**src/rtl/mem_map_arbiter.sv**
```systemverilog
// Two-port arbiter in front of the memory map: serialises core (port 0) and
// loader (port 1) requests, one strobe per transaction, done pulse per owner.
// Ports: clk/rst; m{0,1}_req/we/addr/wdata in, m{0,1}_done out; rdata out;
// mem_re/mem_we/mem_addr/mem_wdata out, mem_rdata in; busy, owner out.
// Optional macro ARB_ROUND_ROBIN_EN: alternate grants on ties (else port 0).
module mem_map_arbiter #(
  parameter int ADDR_W  = 32,
  parameter int DATA_W  = 32,
  parameter int MEM_LAT = 1
) (
  input  logic              clk,
  input  logic              rst,
  input  logic              m0_req,
  input  logic              m0_we,
  input  logic [ADDR_W-1:0] m0_addr,
  input  logic [DATA_W-1:0] m0_wdata,
  output logic              m0_done,
  input  logic              m1_req,
  input  logic              m1_we,
  input  logic [ADDR_W-1:0] m1_addr,
  input  logic [DATA_W-1:0] m1_wdata,
  output logic              m1_done,
  output logic [DATA_W-1:0] rdata,
  output logic              mem_re,
  output logic              mem_we,
  output logic [ADDR_W-1:0] mem_addr,
  output logic [DATA_W-1:0] mem_wdata,
  input  logic [DATA_W-1:0] mem_rdata,
  output logic              busy,
  output logic              owner
);

  typedef enum logic [1:0] {
    IDLE,
    ISSUE,
    WAIT,
    DONE
  } state_t;

  localparam logic [3:0] LAT4 = 4'(MEM_LAT);

  state_t     state;
  state_t     state_nx;
  logic       we_q;
  logic [3:0] cnt;
  logic       any;
  logic       tie;
  logic       grant;

  assign any  = m0_req | m1_req;
  assign tie  = m0_req & m1_req;
  assign busy = (state != IDLE);

`ifdef ARB_ROUND_ROBIN_EN
  logic last;

  // Resets to 1 so the first tie goes to port 0.
  always_ff @(posedge clk) begin
    if (rst) begin
      last <= 1'b1;
    end else if (state == IDLE && tie) begin
      last <= grant;
    end
  end

  assign grant = tie ? ~last : ~m0_req;
`else
  assign grant = ~m0_req;
`endif

  always_ff @(posedge clk) begin
    if (rst) begin
      state <= IDLE;
    end else begin
      state <= state_nx;
    end
  end

  always_comb begin
    state_nx = state;
    mem_re   = 1'b0;
    mem_we   = 1'b0;
    m0_done  = 1'b0;
    m1_done  = 1'b0;
    unique case (state)
      IDLE: begin
        if (any) begin
          state_nx = ISSUE;
        end
      end
      ISSUE: begin
        mem_re   = ~we_q;
        mem_we   = we_q;
        state_nx = we_q ? DONE : WAIT;
      end
      WAIT: begin
        // <= guards against a zero count from an out-of-range latency.
        if (cnt <= 4'd1) begin
          state_nx = DONE;
        end
      end
      DONE: begin
        m0_done  = ~owner;
        m1_done  = owner;
        state_nx = IDLE;
      end
      default: begin
        state_nx = IDLE;
      end
    endcase
  end

  always_ff @(posedge clk) begin
    if (rst) begin
      we_q      <= 1'b0;
      owner     <= 1'b0;
      mem_addr  <= '0;
      mem_wdata <= '0;
      rdata     <= '0;
      cnt       <= 4'd0;
    end else begin
      unique case (state)
        IDLE: begin
          if (any) begin
            owner     <= grant;
            we_q      <= grant ? m1_we : m0_we;
            mem_addr  <= grant ? m1_addr : m0_addr;
            mem_wdata <= grant ? m1_wdata : m0_wdata;
          end
        end
        ISSUE: begin
          cnt <= LAT4;
        end
        WAIT: begin
          cnt <= cnt - 4'd1;
          if (cnt <= 4'd1) begin
            rdata <= mem_rdata;
          end
        end
        default: begin
        end
      endcase
    end
  end

endmodule

```
**config.mk**
```make
export PLATFORM = asap7
export DESIGN_NAME = mem_map_arbiter
export DESIGN_NICKNAME = d
export VERILOG_FILES = /design/src/rtl/mem_map_arbiter.sv
export SDC_FILE = /design/constraint.sdc
export NUM_CORES = 1
export LEC_CHECK = 0
export BUFFER_PORTS_ARGS = -buffer_cell BUFx2_ASAP7_75t_R
export CELL_PAD_IN_SITES_DETAIL_PLACEMENT = 1
export CELL_PAD_IN_SITES_GLOBAL_PLACEMENT = 1
export CORE_AREA = 1 1 17.8 13
export CORNER = BC
export CTS_BUF_LIST = BUFx2_ASAP7_75t_R BUFx4_ASAP7_75t_R BUFx8_ASAP7_75t_R
export DETAILED_ROUTE_END_ITERATION = 8
export DIE_AREA = 0 0 18.8 14
export GPL_ROUTABILITY_DRIVEN = 0
export GPL_TIMING_DRIVEN = 0
export PLACE_DENSITY_LB_ADDON = 0.25
export SLEW_MARGIN = 20
export SYNTH_ARGS = -nofsm -noshare
export SYNTH_HDL_FRONTEND = slang
export SYNTH_SLANG_ARGS = --single-unit
```
**constraint.sdc**
```tcl
# times in ps, capacitances in fF
create_clock -name clk -period 460 [get_ports clk]
set_input_delay 23 -clock clk [delete_from_list [all_inputs] [get_ports clk]]
set_output_delay 23 -clock clk [all_outputs]
set_load 5 [all_outputs]
```
**asap7_excerpts/config.mk**
```make
# Some lines of asap7/config.mk
# The design's config.mk overrides what is set with ?=.
export DONT_USE_CELLS          = *x1p*_ASAP7* *xp*_ASAP7*
export DONT_USE_CELLS          += SDF* ICG*
export PLACE_DENSITY ?= 0.60
export MIN_ROUTING_LAYER       ?= M2
export MIN_CLK_ROUTING_LAYER   ?= M4
export MAX_ROUTING_LAYER       ?= M7
```
**asap7_excerpts/tech.lef**
```lef
# Some lines of asap7/lef/asap7_tech_1x_201209.lef
LAYER M1
  TYPE ROUTING ;
  DIRECTION VERTICAL ;
  PITCH 0.036 ;
  WIDTH 0.018 ;
END M1
LAYER M2
  TYPE ROUTING ;
  DIRECTION HORIZONTAL ;
  WIDTH 0.018 ;
  PITCH 0.045 0.036 ;
END M2
LAYER M3
  TYPE ROUTING ;
  DIRECTION VERTICAL ;
  PITCH 0.036 ;
  WIDTH 0.018 ;
END M3
LAYER M4
  TYPE ROUTING ;
  DIRECTION HORIZONTAL ;
  PITCH 0.048 ;
  WIDTH 0.024 ;
END M4
LAYER M5
  TYPE ROUTING ;
  DIRECTION VERTICAL ;
  PITCH 0.048 ;
  WIDTH 0.024 ;
END M5
LAYER M6
  TYPE ROUTING ;
  DIRECTION HORIZONTAL ;
  PITCH 0.064 ;
  WIDTH 0.032 ;
END M6
LAYER M7
  TYPE ROUTING ;
  DIRECTION VERTICAL ;
  PITCH 0.064 ;
  WIDTH 0.032 ;
  TYPE ROUTING ;
  DIRECTION VERTICAL ;
END M7
# Some lines of asap7/lef/asap7sc7p5t_28_R_1x_220121a.lef
SITE asap7sc7p5t
  CLASS CORE ;
  SIZE 0.054 BY 0.270 ;
END asap7sc7p5t
```
**asap7_excerpts/setRC.tcl**
```tcl
# Some lines of asap7/setRC.tcl
# Resistance in kohm and capacitance in fF, per um of wire. Final timing uses extracted values instead.
set_layer_rc -layer M2 -resistance 4.62311E-02 -capacitance 1.84542E-01
set_layer_rc -layer M3 -resistance 3.63251E-02 -capacitance 1.53955E-01
set_layer_rc -layer M4 -resistance 2.03083E-02 -capacitance 1.89434E-01
set_layer_rc -layer M5 -resistance 1.93005E-02 -capacitance 1.71593E-01
set_layer_rc -layer M6 -resistance 1.18619E-02 -capacitance 1.76146E-01
set_layer_rc -layer M7 -resistance 1.25311E-02 -capacitance 1.47030E-01
set_wire_rc -signal -resistance 3.23151E-02 -capacitance 1.73323E-01
set_wire_rc -clock -resistance 5.13971E-02 -capacitance 1.44549E-01
```
**asap7_excerpts/cells.lib**
```liberty
/* Parts of the Liberty data used for synthesis and timing (excerpt, values as in the source).
   Cells: for some kinds of gate, the type with the most instances after synthesis of the first run.
   It also covers part of the worst setup path after layout of the first run. Some of that path's
   arcs have their delay table, with only the index points near the path's slews and loads. Units
   and nominal conditions, the same in each file, are given once. Everything else is left out. */
/* asap7/lib/NLDM/asap7sc7p5t_AO_RVT_FF_nldm_211120.lib.gz */
library (asap7sc7p5t_AO_RVT_FF_nldm_211120) {
  delay_model : table_lookup;
  capacitive_load_unit (1,ff);
  leakage_power_unit : "1pW";
  time_unit : "1ps";
  voltage_unit : "1V";
  nom_temperature : 0;
  nom_voltage : 0.77;
  operating_conditions (PVT_0P77V_0C) {
    process : 1;
    temperature : 0;
    voltage : 0.77;
  }
  cell (AOI211x1_ASAP7_75t_R) {
    area : 0.17496;
    leakage_power () {
      value : 49.4074;
    }
    pin (Y) {
      direction : output;
      function : "(!A1 * !B * !C) + (!A2 * !B * !C)";
    }
    pin (A1) {
      direction : input;
      capacitance : 0.91577;
    }
    pin (A2) {
      direction : input;
      capacitance : 0.997;
    }
    pin (B) {
      direction : input;
      capacitance : 0.975073;
    }
    pin (C) {
      direction : input;
      capacitance : 1.05968;
    }
  }
}
/* asap7/lib/NLDM/asap7sc7p5t_INVBUF_RVT_FF_nldm_220122.lib.gz */
library (asap7sc7p5t_INVBUF_RVT_FF_nldm_211120) {
  lu_table_template (delay_template_7x7_x1) {
    variable_1 : input_net_transition;
    variable_2 : total_output_net_capacitance;
  }
  cell (BUFx2_ASAP7_75t_R) {
    area : 0.0729;
    pin (Y) {
      direction : output;
      function : "A";
      timing () {
        related_pin : "A";
        timing_sense : positive_unate;
        timing_type : combinational;
        cell_rise (delay_template_7x7_x1) {
          index_1 ("5, 10, 20");
          index_2 ("2.88, 5.76");
          values ( \
            "15.1458, 19.2469", \
            "16.6819, 20.7855", \
            "19.4002, 23.4934" \
          );
        }
        cell_fall (delay_template_7x7_x1) {
          index_1 ("10, 20, 40");
          index_2 ("2.88, 5.76, 11.52");
          values ( \
            "17.2451, 21.0313, 27.9712", \
            "20.3794, 24.1683, 31.066", \
            "25.2633, 29.1814, 36.1697" \
          );
        }
      }
    }
    pin (A) {
      direction : input;
      capacitance : 0.577042;
    }
  }
  cell (INVx1_ASAP7_75t_R) {
    area : 0.04374;
    leakage_power () {
      value : 32.6162;
    }
    pin (Y) {
      direction : output;
      function : "!A";
      timing () {
        related_pin : "A";
        timing_sense : negative_unate;
        timing_type : combinational;
        cell_rise (delay_template_7x7_x1) {
          index_1 ("20, 40");
          index_2 ("2.88, 5.76");
          values ( \
            "16.0743, 23.6779", \
            "21.4407, 30.6086" \
          );
        }
      }
    }
    pin (A) {
      direction : input;
      capacitance : 0.683716;
    }
  }
}
/* asap7/lib/NLDM/asap7sc7p5t_OA_RVT_FF_nldm_211120.lib.gz */
library (asap7sc7p5t_OA_RVT_FF_nldm_211120) {
  cell (OA211x2_ASAP7_75t_R) {
    area : 0.11664;
    leakage_power () {
      value : 109.87;
    }
    pin (Y) {
      direction : output;
      function : "(A1 * B * C) + (A2 * B * C)";
    }
    pin (A1) {
      direction : input;
      capacitance : 0.541166;
    }
    pin (A2) {
      direction : input;
      capacitance : 0.570419;
    }
    pin (B) {
      direction : input;
      capacitance : 0.437017;
    }
    pin (C) {
      direction : input;
      capacitance : 0.447261;
    }
  }
}
/* asap7/lib/NLDM/asap7sc7p5t_SIMPLE_RVT_FF_nldm_211120.lib.gz */
library (asap7sc7p5t_SIMPLE_RVT_FF_nldm_250407) {
  lu_table_template (delay_template_7x7) {
    variable_1 : input_net_transition;
    variable_2 : total_output_net_capacitance;
  }
  cell (AND3x1_ASAP7_75t_R) {
    area : 0.08748;
    pin (Y) {
      direction : output;
      function : "(A * B * C)";
      timing () {
        related_pin : "B";
        timing_sense : positive_unate;
        timing_type : combinational;
        cell_rise (delay_template_7x7) {
          index_1 ("20, 40, 80");
          index_2 ("0.72, 1.44");
          values ( \
            "19.5793, 22.1907", \
            "22.2795, 24.9614", \
            "26.2325, 28.9676" \
          );
        }
      }
    }
    pin (A) {
      direction : input;
      capacitance : 0.653322;
    }
    pin (B) {
      direction : input;
      capacitance : 0.612447;
    }
    pin (C) {
      direction : input;
      capacitance : 0.645417;
    }
  }
  cell (NAND2x1_ASAP7_75t_R) {
    area : 0.08748;
    cell_leakage_power : 73.0228;
    leakage_power () {
      value : 73.0228;
    }
    pin (Y) {
      direction : output;
      function : "(!A) + (!B)";
    }
    pin (A) {
      direction : input;
      capacitance : 1.07898;
    }
    pin (B) {
      direction : input;
      capacitance : 1.08055;
    }
  }
}
/* asap7/lib/NLDM/asap7sc7p5t_SEQ_RVT_FF_nldm_220123.lib */
library (asap7sc7p5t_SEQ_RVT_FF_nldm_220123) {
  lu_table_template (delay_template_7x7) {
    variable_1 : input_net_transition;
    variable_2 : total_output_net_capacitance;
  }
  cell (DFFHQNx1_ASAP7_75t_R) {
    area : 0.2916;
    leakage_power () {
      value : 150.698;
    }
    pin (QN) {
      direction : output;
      function : "IQN";
      timing () {
        related_pin : "CLK";
        timing_sense : non_unate;
        timing_type : rising_edge;
        cell_fall (delay_template_7x7) {
          index_1 ("20, 40");
          index_2 ("0.72, 1.44, 2.88");
          values ( \
            "36.461, 40.0331, 45.8049", \
            "40.3932, 43.9543, 49.7248" \
          );
        }
      }
    }
    pin (CLK) {
      direction : input;
      capacitance : 0.52201;
    }
    pin (D) {
      direction : input;
      capacitance : 0.62135;
    }
    ff (IQN,IQNN) {
      clocked_on : "CLK";
      next_state : "!D";
    }
  }
}
```
After elaboration in Yosys (flattened, before gate mapping). Cells that the tools add are included. W data, S select, Z words.

Muxes and demuxes: 12. Order comparisons: 1. Equality and inequality tests: 5. Reduce and logical (&&, ||, !) cells: 6. Multipliers: 0. Bitwise gates (word level): 4. Shift-type cells: 0. Add/subtract/negate cells: 1. Divide/modulo/power cells: 0.

Operator list (number): $mux W32 (2); $pmux W2 S4 (1); $pmux W4 S2 (1); $mux W1 (6); $reduce_and A2 Y1 (3); $eq A2 B2 Y1 const B (2); $le A4 B1 Y1 const B (1); $mux W2 (2); $ne A2 B2 Y1 const B (2); $reduce_bool A2 Y1 (2); $sub A4 B1 Y4 const B (1); $not A1 Y1 (3); $eq A2 B1 Y1 const B (1); $logic_not A2 Y1 (1); $or A1 B1 Y1 (1).

Bits in writable memories: 0. Memory bits (read-only): 0. Input port bits: 166. Memories kept: 0. Bits in registers: 104. Latch bits: 0.

Depth between registers and ports, before layout. Gate-level depths: netlist of the first run.

Word-level depth: 3. Mapped depth: 6.

Worst setup path before layout of the first run. No wires, ideal clock.

Path type: register to register. Start point: reg cnt[2]. End point: reg rdata[10]. Buffers on the path: 2. Clock period less this slack: 164.9 ps. Setup time: 15.2 ps. Arrival: 149.8 ps. Path slack: 295.1 ps. Cell stages (with the launch flop): 7. Cells stage by stage: DFFHQNx1 -> NAND2x1 -> OR4x1 -> BUFx6f -> BUFx12f -> NAND2x1 -> OA211x2.

Word-level cells in the longest chain between the ends: 2.

RTL lines: from (decl) (line 45) `logic [3:0] cnt;`; from (signal assigned) (line 135) `cnt <= cnt - 4'd1;`; $le A4 B1 Y1 (line 136) `if (cnt <= 4'd1) begin`; $reduce_and A2 Y1 (no line); to (signal assigned) (line 137) `rdata <= mem_rdata;`; to (decl) (line 23) `output logic [DATA_W-1:0] rdata,`.

Every way passes these cells. A chain may end at the register's enable or synchronous reset.

Worst setup path in the final report of the first run.
Start point: reg state[1]. End point: out m0_done.

Word-level cells in the longest chain between the ends: 2.

RTL lines: from (decl) (line 42) `state_t state;`; from (signal assigned) (line 75) `state <= state_nx;`; $eq A2 B2 Y1 (line 85) `unique case (state)`; $mux W1 (line 85); to (decl) (line 17) `output logic m0_done,`.

Every way passes these cells.

The excerpt's cells in the synthesized netlist of the first run.
Instances and area: INVx1 (number 174, area of all instances 7.611 µm²); DFFHQNx1 (number 104, area of all instances 30.326 µm²); NAND2x1 (number 100, area of all instances 8.748 µm²); OA211x2 (number 99, area of all instances 11.547 µm²); AOI211x1 (number 65, area of all instances 11.372 µm²); BUFx2 (number 28, area of all instances 2.041 µm²); AND3x1 (number 4, area of all instances 0.350 µm²); other types (16) (number 48, area of all instances 5.263 µm²); total (number 622, area of all instances 77.259 µm²).

Slew, load and delay along the final worst setup path of the first run. Extracted parasitics: loads include the wires, and delays are computed at the effective capacitance, not at the whole load.

Path type: register to output. Clock arrival at the launching flip-flop: 51.6 ps.

Arcs: DFFHQNx1 (timing arc CLK to QN, edge in and out rise to fall, wire delay to the input 0.0 ps, input slew 24.7 ps, fanout 3, load 2.11 fF, arc delay 43.6 ps); BUFx2 (timing arc A to Y, edge in and out fall to fall, wire delay to the input 0.1 ps, input slew 21.3 ps, fanout 10, load 8.04 fF, arc delay 26.6 ps); INVx1 (timing arc A to Y, edge in and out fall to rise, wire delay to the input 1.3 ps, input slew 24.8 ps, fanout 7, load 5.70 fF, arc delay 24.9 ps); AND3x1 (timing arc B to Y, edge in and out rise to rise, wire delay to the input 0.4 ps, input slew 39.0 ps, fanout 1, load 0.93 fF, arc delay 22.9 ps); BUFx2 (timing arc A to Y, edge in and out rise to rise, wire delay to the input 0.1 ps, input slew 10.8 ps, fanout 1, load 5.55 fF, arc delay 20.2 ps).

Arrival: 192.7 ps. Required time: 437.0 ps. Path slack: 244.3 ps.

==> impl_metrics.py, run 1 <==
metrics = {
    "critical_path": {
        "cp-start-kind": "register",
        "worstPathArrival_ps": 193,
        "slowest_stage": "DFFHQNx1",
        "cp-end-kind": "primary output",
        "worst-setup-path-type": "reg -> out",
        "cp_max_fo": 10,
        "cpPeakStageDelay_ps": 44,
        "critical_path_required_ps": 437,
        "crit_chain": "BUFx2 > INVx1 > AND3x1 > BUFx2",
        "path_common_cell": "BUFx2",
    },
    "synth": {
        "synth_cells": 622,
        "synth-seq-cells": 104,
        "ys_top_cells_by_area": "DFFHQNx1 (39%), OA211x2 (15%), AOI211x1 (15%)",
        "ys_seq_area_share_pct": 39.3,
        "synth.top_cell.area_share_pct": 39.3,
        "synth.avg_cell_area_um2": 0.124,
        "synth_top_area_cell": "DFFHQNx1",
        "ys_types": 23,
        "synthesis.area_um2": 77.3,
        "yosysWarnings": 1,
        "synthesis.nets": 788,
    },
    "clock_tree": {
        "tritoncts": "built",
        "cts_num_sinks": 104,
        "holdBufCountCts": 187,
        "clk_latency_ps": 52,
        "clk_pin_slew_ps": 25,
        "cts_buffer_depth": 2,
        "root_buffer": "BUFx4",
        "cts_setup_buffers": 0,
        "htree_levels": 3,
        "ctsResizeCount": 0,
        "numCtsBuffers": 9,
    },
    "grt": {
        "grt_usage_pct": 10.9,
        "grt.overflow.total": 0,
        "grt_max_degree": 18,
        "first_global_vias": 7455,
        "grt_pass1_wl_um": 3660,
    },
    "sta": {
        "finalCriticalPeriod_ps": 216,
        "setup_slack_ps": 244,
        "final.period_utilization_pct": 46.9,
        "worst-slew-pin-transition_ps": 46.7,
        "max_slew_margin_pct": 85.4,
        "rsz0062_at_grt": "no",
        "tns_ps": 0,
        "fmax_mhz": 4640,
        "clock_skew_ps": 4.21,
        "hold_ws_ps": 3.09,
        "finalHoldViolCount": 0,
        "setup_violations": 0,
        "drv_slew": 0,
    },
    "drt": {
        "drt_wl_total_um": 2370,
        "wirelength_m2_um": 887,
        "drc_errors": 0,
        "via_per_inst": 6.11,
        "route.m4.wl_um": 251,
        "dr_wl_m3_um": 1070,
        "ant_nets": 0,
        "drt_iter0_markers": 123,
        "firstDrtPassIters": 4,
        "vias": 7209,
        "wl_per_cell_um": 2.01,
    },
    "final_layout": {
        "final_cell_mix": "BUFx2 (483), INVx1 (174), DFFHQNx1 (104)",
        "nFillCells": 1596,
        "final_common_cell": "BUFx2",
        "layout.nets": 1253,
        "final_cells": 1180,
        "n_antenna_cell": 0,
        "design_area_um2": 115,
        "seqCellArea_um2": 30.3,
        "drive_above_1_share_pct": 57.4,
        "area_growth_pct": 48.6,
        "multi_input_area_um2": 34.8,
    },
    "die": {
        "start_util_pct": 38.8,
        "io_pins": 268,
        "core_area_um2": 199,
        "die_area_um2": 263,
        "core.rowCount": 44,
        "die_w_um": 18.8,
        "die_y_um": 14,
    },
    "worst_hold_path": {
        "hp-class": "in -> reg",
    },
    "power": {
        "leakage_uw": 0.0637,
        "irDropWorstVdd_mv": 2.93,
        "power_density_nw_per_um2": 15000,
    },
    "run_status": {
        "status": "complete, no violations",
    },
    "run": {
        "cap_violations": 0,
    },
    "place": {
        "placed_cells": 975,
        "dpl-instance-area_um2": 99.1,
        "dp_slack_ps": 287,
        "io_buffer_count": 265,
        "hpwl_um": 1610,
    },
}
path summary, 6_finish.rpt:
path / from / endpoint / slack [ps] / cells after the start
setup / recovery: state[1]$_SDFFE_PP0P_ / m0_done / 244 / 4
hold / removal: mem_rdata[30] / rdata[30]$_SDFFE_PP0P_ / 3 / 3
hold reg to reg: mem_wdata[6]$_SDFFE_PP0P_ / mem_wdata[6]$_SDFFE_PP0P_ / 41 / 1
setup reg to reg: state[0]$_SDFFE_PP0P_ / mem_addr[23]$_SDFFE_PP0P_ / 272 / 7
worst max-delay path, delay by kind of cell, from the launching register on:
kind,cells,cell delay (ps)
buffers and inverters,3,72
flip-flops,1,44
AND/OR/NAND/NOR,1,23
routing by layer:
layer	share of wire [%]	track usage [%]	vias up
M6	0	0	0
M7	0	0	-
M5	6.7	4.14	2
M4	11	5.67	186
M1	-	-	2933
M2	37	22.4	3679
M3	45	21.3	409
synth_stat cells:
cell type	instances
OR4x1	1
AND4x1	2
XNOR2x2	1
AND3x1	4
XOR2x2	1
BUFx6f	2
NOR2x1	4
AO32x1	1
OA21x2	4
NAND2x1	100
AND2x2	3
OAI21x1	2
BUFx4f	7
AOI211x1	65
INVx1	174
AO21x1	2
OR3x1	5
AO221x1	1
DFFHQNx1	104
BUFx3	10
BUFx2	28
OA211x2	99
BUFx12f	2
flip-flops by register name, indices dropped and copies added, names as in the netlist:
name / flops
cnt: 4
mem_addr: 32
mem_wdata: 32
owner: 1
rdata: 32
state: 2
we_q: 1
layout make-up:
class / instances / area share (%)
multi-input combinational: 295 / 30.3
timing repair buffer: 454 / 28.8
sequential: 104 / 26.4
inverter: 174 / 6.63
buffer: 49 / 3.96
tap: 88 / 2.24
clock buffer: 11 / 1.02
clock inverter: 5 / 0.597
where the power goes:
group	leakage, uW	switching [uW]	internal, uW
combinational	0.0456	490	424
clock	0.00125	126	68.2
sequential	0.0168	77.9	532
total	0.0637	694	1020
cell families (layout without fill, tap and decap cells):
kind of cell / Yosys count / after routing / synth area share [%]
flip-flops: 104 / 104 / 39.3
AO/OA/AOI/OAI: 174 / 174 / 31.1
buffers and inverters: 223 / 693 / 15.7
XOR/XNOR: 2 / 2 / 0.415
AND/OR/NAND/NOR: 119 / 119 / 13.5
per-stage QoR:
stage / utilization [%] / power (uW)
2_1_floorplan: - / 1240
3_3_place_gp: 49.9 / 1440
3_5_place_dp: 49.9 / 1450
4_1_cts: 57.6 / 1720
5_1_grt: 57.7 / 1780
6_report: 57.7 / 1720
Note: power is estimated with default switching activity, not from simulation.
==> run 2: changes to the inputs <==
CORE_AREA = 1 1 19.2 14   (was 1 1 17.8 13)
DIE_AREA = 0 0 20.2 15   (was 0 0 18.8 14)
clock period = 190 ps   (was 460 ps; I/O delays follow)
==> impl_metrics.py, run 2 (same netlist as run 1, synthesis figures left out) <==
metrics = {
    "sta": {
        "finalCriticalPeriod_ps": 187,
        "worst-slew-pin-transition_ps": 47.6,
        "final.period_utilization_pct": 98.6,
        "clock_skew_ps": 3.37,
        "finalHoldViolCount": 0,
        "max_slew_margin_pct": 85.1,
        "drv_slew": 0,
        "setup_slack_ps": 2.70,
        "setup_violations": 0,
        "hold_ws_ps": 7.46,
        "rsz0062_at_grt": "yes",
        "fmax_mhz": 5340,
    },
    "drt": {
        "drc_errors": 0,
        "drt_wl_total_um": 2870,
        "firstDrtPassIters": 3,
        "drt_iter0_markers": 144,
        "ant_nets": 0,
        "wl_per_cell_um": 2.11,
        "via_per_inst": 6.00,
        "vias": 8161,
    },
    "die": {
        "io_pins": 268,
        "die_w_um": 20.2,
        "core_area_um2": 230,
        "start_util_pct": 33.6,
        "die_y_um": 15,
        "die_area_um2": 303,
        "core.rowCount": 47,
    },
    "power": {
        "leakage_uw": 0.0721,
        "irDropWorstVdd_mv": 9.89,
        "power_density_nw_per_um2": 33300,
    },
    "final_layout": {
        "area_growth_pct": 65.7,
        "final_core_util_pct": 55.6,
        "n_antenna_cell": 0,
        "final_cells": 1361,
        "largestRegisters": "mem_addr x32, mem_wdata x32, rdata x32",
        "final_common_cell": "BUFx2",
        "layout.nets": 1428,
        "final_cell_mix": "BUFx2 (650), INVx1 (172), DFFHQNx1 (104)",
        "drive_above_1_share_pct": 63.5,
    },
    "clock_tree": {
        "cts_buffer_depth": 2,
        "root_buffer": "BUFx4",
        "clk_latency_ps": 51,
        "numCtsBuffers": 9,
        "cts_num_sinks": 104,
        "clk_pin_slew_ps": 25,
        "htree_levels": 3,
        "tritoncts": "built",
    },
    "place": {
        "dp_slack_ps": 16.3,
        "placed_cells": 981,
        "io_buffer_count": 265,
        "hpwl_um": 1690,
    },
    "critical_path": {
        "cp-end-kind": "register",
        "r2r_end": "rdata[8]$_SDFFE_PP0P_",
        "r2r_slack_ps": 3,
        "worstPathArrival_ps": 231,
        "crit_chain": "BUFx3 > NAND2x1 > OR4x1 > BUFx6f > BUFx12f > NAND2x1 > OA211x2 > BUFx2",
        "cp_max_fo": 10,
        "path_common_cell": "NAND2x1",
        "slowest_stage": "DFFHQNx1",
        "critical_path_required_ps": 234,
        "reg2reg_depth": 8,
        "cp-start-kind": "register",
        "cpPeakStageDelay_ps": 42,
        "timing.rr.start": "state[0]$_SDFFE_PP0P_",
        "worst-setup-path-type": "reg -> reg",
    },
    "run": {
        "cap_violations": 0,
    },
    "grt": {
        "grt.overflow.total": 0,
        "first_global_vias": 7441,
        "grt_usage_pct": 9.75,
        "grt_pass1_wl_um": 3760,
        "grt_max_degree": 19,
    },
    "worst_hold_path": {
        "min_to": "mem_addr[5]$_SDFFE_PP0P_",
        "hp-class": "in -> reg",
        "hold_depth": 6,
        "worstHoldStart": "m1_addr[5]",
    },
    "run_status": {
        "status": "complete, no violations",
    },
}
-- run 2: through the flow --
stage	setup TNS, ps	total power [uW]	area [um^2]
after floorplan	0	3000	77.3
after CTS	0	4150	116
after global placement	0	3510	99.3
final	0	4260	128
after global routing	-37.9	4400	128
after detailed placement	0	3510	99.3
-- run 2: worst max-delay path: cells and delay by family, from the launching register on --
kind / cells / cell delay [ps]
buffers and inverters: 4 / 64
AND/OR/NAND/NOR: 3 / 50
flip-flops: 1 / 42
AO/OA/AOI/OAI: 1 / 20
-- run 2: final cells by class --
cell class	count	area, um^2
well taps	94	2.74
plain buffers	49	4.56
inverters	174	7.64
fillers	1870	102
multi-input cells	295	34.8
repair buffers	629	45.9
clock buffers	9	0.919
flip-flops and latches	104	30.3
clock inverters	7	1.08
-- run 2: per-layer routing --
| layer | GRT usage, % | wire (um) |
|---|---|---|
| M7 | 0 | 0 |
| M6 | 0 | 0 |
| M5 | 3.76 | 142 |
| M4 | 6.13 | 314 |
| M3 | 17.4 | 1370 |
| M2 | 20.9 | 1040 |
-- run 2: how the worst max path moves through the flow --
stage / startpoint / cells after the start / slack [ps] / endpoint
6_report: state[0]$_SDFFE_PP0P_ / 8 / 3 / rdata[8]$_SDFFE_PP0P_
5_1_grt: state[0]$_SDFFE_PP0P_ / 8 / -4 / mem_addr[28]$_SDFFE_PP0P_
4_1_cts: state[1]$_SDFFE_PP0P_ / 4 / 3 / m0_done
3_5_place_dp: cnt[2]$_SDFFE_PP0P_ / 6 / 16 / rdata[7]$_SDFFE_PP0P_
3_3_place_gp: cnt[2]$_SDFFE_PP0P_ / 6 / 18 / rdata[9]$_SDFFE_PP0P_
2_1_floorplan: cnt[2]$_SDFFE_PP0P_ / 6 / 25 / rdata[23]$_SDFFE_PP0P_
-- run 2: what timing repair did --
item	in CTS	in global routing
hold buffers	200	158
pin swaps	0	1
setup buffers	1	5
resized for setup	2	1
hold endpoints to repair	99	66
endpoints found under the setup margin	1	24
cloned	0	0
-- run 2: power breakdown --
group | leakage, uW | switching (uW) | internal (uW) | total (uW)
Clock | 0.00119 | 320 | 143 | 463
Sequential | 0.0168 | 189 | 1290 | 1480
Combinational | 0.0541 | 1230 | 1080 | 2310
==> run 3: changes to the inputs <==
PLACE_DENSITY_LB_ADDON = 0.08   (was 0.25)
==> impl_metrics.py, run 3 (same netlist as run 1, synthesis figures left out) <==
metrics = {
    "sta": {
        "finalCriticalPeriod_ps": 187,
        "hold_ws_ps": 0.652,
        "final.period_utilization_pct": 98.3,
        "max_slew_margin_pct": 85.6,
        "fmax_mhz": 5360,
        "drv_slew": 0,
        "worst-slew-pin-transition_ps": 46.2,
        "setup_violations": 0,
        "clock_skew_ps": 3.28,
        "finalHoldViolCount": 0,
        "rsz0062_at_grt": "yes",
    },
    "power": {
        "power_frac_comb_pct": 55.5,
        "power_frac_clock_pct": 10.2,
        "irDropWorstVdd_mv": 9.34,
        "p_int_uw": 2580,
        "power.switching_uw": 1750,
        "power_density_nw_per_um2": 34000,
        "switching_share_pct": 40.4,
        "leakage_uw": 0.0722,
        "pwr-share-seq_pct": 34.3,
    },
    "final_layout": {
        "layout.nets": 1424,
        "multi_input_area_um2": 34.8,
        "final_cell_mix": "BUFx2 (647), INVx1 (172), DFFHQNx1 (104)",
        "drive_above_1_share_pct": 63.3,
        "largestRegisters": "mem_addr x32, mem_wdata x32, rdata x32",
        "final_cells": 1356,
        "nFillCells": 1902,
        "final_common_cell": "BUFx2",
        "n_antenna_cell": 0,
        "seqCellArea_um2": 30.3,
        "area_growth_pct": 64.9,
        "design_area_um2": 127,
    },
    "critical_path": {
        "timing.rr.start": "cnt[2]$_SDFFE_PP0P_",
        "crit_family": "simple AND/OR/NAND/NOR gates",
        "worstPathArrival_ps": 231,
        "cpPeakStageDelay_ps": 49,
        "critical_path_required_ps": 234,
        "crit_buf_inv": 3,
        "slowest_stage": "DFFHQNx1",
        "cp-end-kind": "register",
        "crit_chain": "NAND2x1 > OR4x1 > BUFx6f > BUFx12f > NAND2x1 > OA211x2 > BUFx2",
        "r2r_end": "rdata[7]$_SDFFE_PP0P_",
        "path_common_cell": "NAND2x1",
        "r2r_slack_ps": 3,
        "cp_max_fo": 10,
        "cp-start-kind": "register",
        "reg2reg_depth": 7,
        "worst-setup-path-type": "reg -> reg",
    },
    "clock_tree": {
        "clk_pin_slew_ps": 23,
        "tritoncts": "built",
        "root_buffer": "BUFx4",
        "clk_latency_ps": 50,
        "numCtsBuffers": 9,
        "cts_buffer_depth": 2,
        "htree_levels": 3,
        "cts_num_sinks": 104,
    },
    "drt": {
        "dr_wl_m3_um": 1400,
        "drc_errors": 0,
        "firstDrtPassIters": 4,
        "wl_per_cell_um": 2.12,
        "via_per_inst": 6.05,
        "drt_iter0_markers": 138,
        "route.m4.wl_um": 254,
        "wirelength_m2_um": 1050,
        "drt_wl_total_um": 2870,
        "ant_nets": 0,
        "vias": 8203,
    },
    "grt": {
        "grt_usage_pct": 9.58,
        "grt.overflow.total": 0,
        "grt_max_degree": 18,
        "grt_pass1_wl_um": 3760,
        "first_global_vias": 7634,
    },
    "die": {
        "core_area_um2": 230,
        "core.rowCount": 47,
        "die_y_um": 15,
        "start_util_pct": 33.6,
        "io_pins": 268,
        "die_area_um2": 303,
        "die_w_um": 20.2,
    },
    "place": {
        "placed_cells": 981,
        "hpwl_um": 1750,
        "io_buffer_count": 265,
        "dpl-instance-area_um2": 99.3,
    },
    "worst_hold_path": {
        "hp-class": "in -> reg",
        "worstHoldStart": "m0_addr[26]",
        "min_to": "mem_addr[26]$_SDFFE_PP0P_",
        "hold_depth": 5,
    },
    "run_status": {
        "status": "complete, no violations",
    },
    "run": {
        "cap_violations": 0,
    },
}
-- run 3: changes by cell type in the layout (fill, tap and decap cells not counted) --
cell	change
CKINVDCx6p67	-1
INVx6	+3
INVx2	+1
AND2x4	+1
CKINVDCx5p33	-1
AND2x2	-1
INVx3	-2
INVx5	-2
BUFx2	-3
BUFx6f	+4
INVx4	+1
BUFx3	-3
BUFx4f	-2
-- run 3: final cells by class --
type                       instances  area share [%]
sequential                       104            23.8
buffer                            49            3.72
timing repair buffer             625            35.8
tap                               94            2.15
clock inverter                     6           0.435
clock buffer                       9           0.721
inverter                         174            6.00
multi-input combinational        295            27.3
-- run 3: metrics by stage --
stage               setup TNS [ps]  setup slack, ps  power (uW)  util (%)
floorplan                        0             25.1        3000         -
global placement                 0             17.5        3500      43.1
detailed placement               0             15.7        3520      43.1
CTS                              0            0.219        4180      50.2
global route                 -1.88           -0.627        4470      55.3
finish                           0             3.29        4330      55.3
-- run 3: power groups by stage --
| stage | Combinational (uW) | Clock (uW) | Sequential (uW) |
|---|---|---|---|
| 2_1_floorplan | 1510 | 0 | 1490 |
| 3_3_place_gp | 1990 | 0 | 1510 |
| 3_5_place_dp | 2000 | 0 | 1510 |
| 4_1_cts | 2250 | 448 | 1480 |
| 5_1_grt | 2500 | 467 | 1500 |
| 6_report | 2400 | 440 | 1480 |
-- run 3: repair_timing --
item                                    4_1_cts  5_1_grt
gates resized for setup                       2        7
hold buffers                                201      154
setup buffers                                 0        5
pin swaps                                     0        1
hold endpoints to repair                     99       57
endpoints found under the setup margin        1       16
-- run 3: worst min-delay path, delay by kind of cell --
kind,cells,cell delay (ps)
compound gates,2,24
buf+inv,2,24
simple gates,1,6
-- run 3: worst max path at each step --
stage | cells past startpoint | to | start | slack (ps)
floorplan | 6 | rdata[23]$_SDFFE_PP0P_ | cnt[2]$_SDFFE_PP0P_ | 25
global placement | 6 | rdata[7]$_SDFFE_PP0P_ | cnt[2]$_SDFFE_PP0P_ | 17
detailed placement | 6 | rdata[14]$_SDFFE_PP0P_ | cnt[2]$_SDFFE_PP0P_ | 16
CTS | 4 | m0_done | state[0]$_SDFFE_PP0P_ | 0.2
global route | 7 | rdata[18]$_SDFFE_PP0P_ | cnt[2]$_SDFFE_PP0P_ | -0.6
finish | 7 | rdata[7]$_SDFFE_PP0P_ | cnt[2]$_SDFFE_PP0P_ | 3
-- run 3: layer usage --
layer | vias up | global-route usage (%) | part of all wire, %
M7 | - | 0 | 0
M1 | 3274 | - | -
M5 | 0 | 3.64 | 5.5
M4 | 158 | 4.04 | 8.9
M3 | 488 | 18.3 | 49
M2 | 4283 | 21.0 | 37
M6 | 0 | 0 | 0
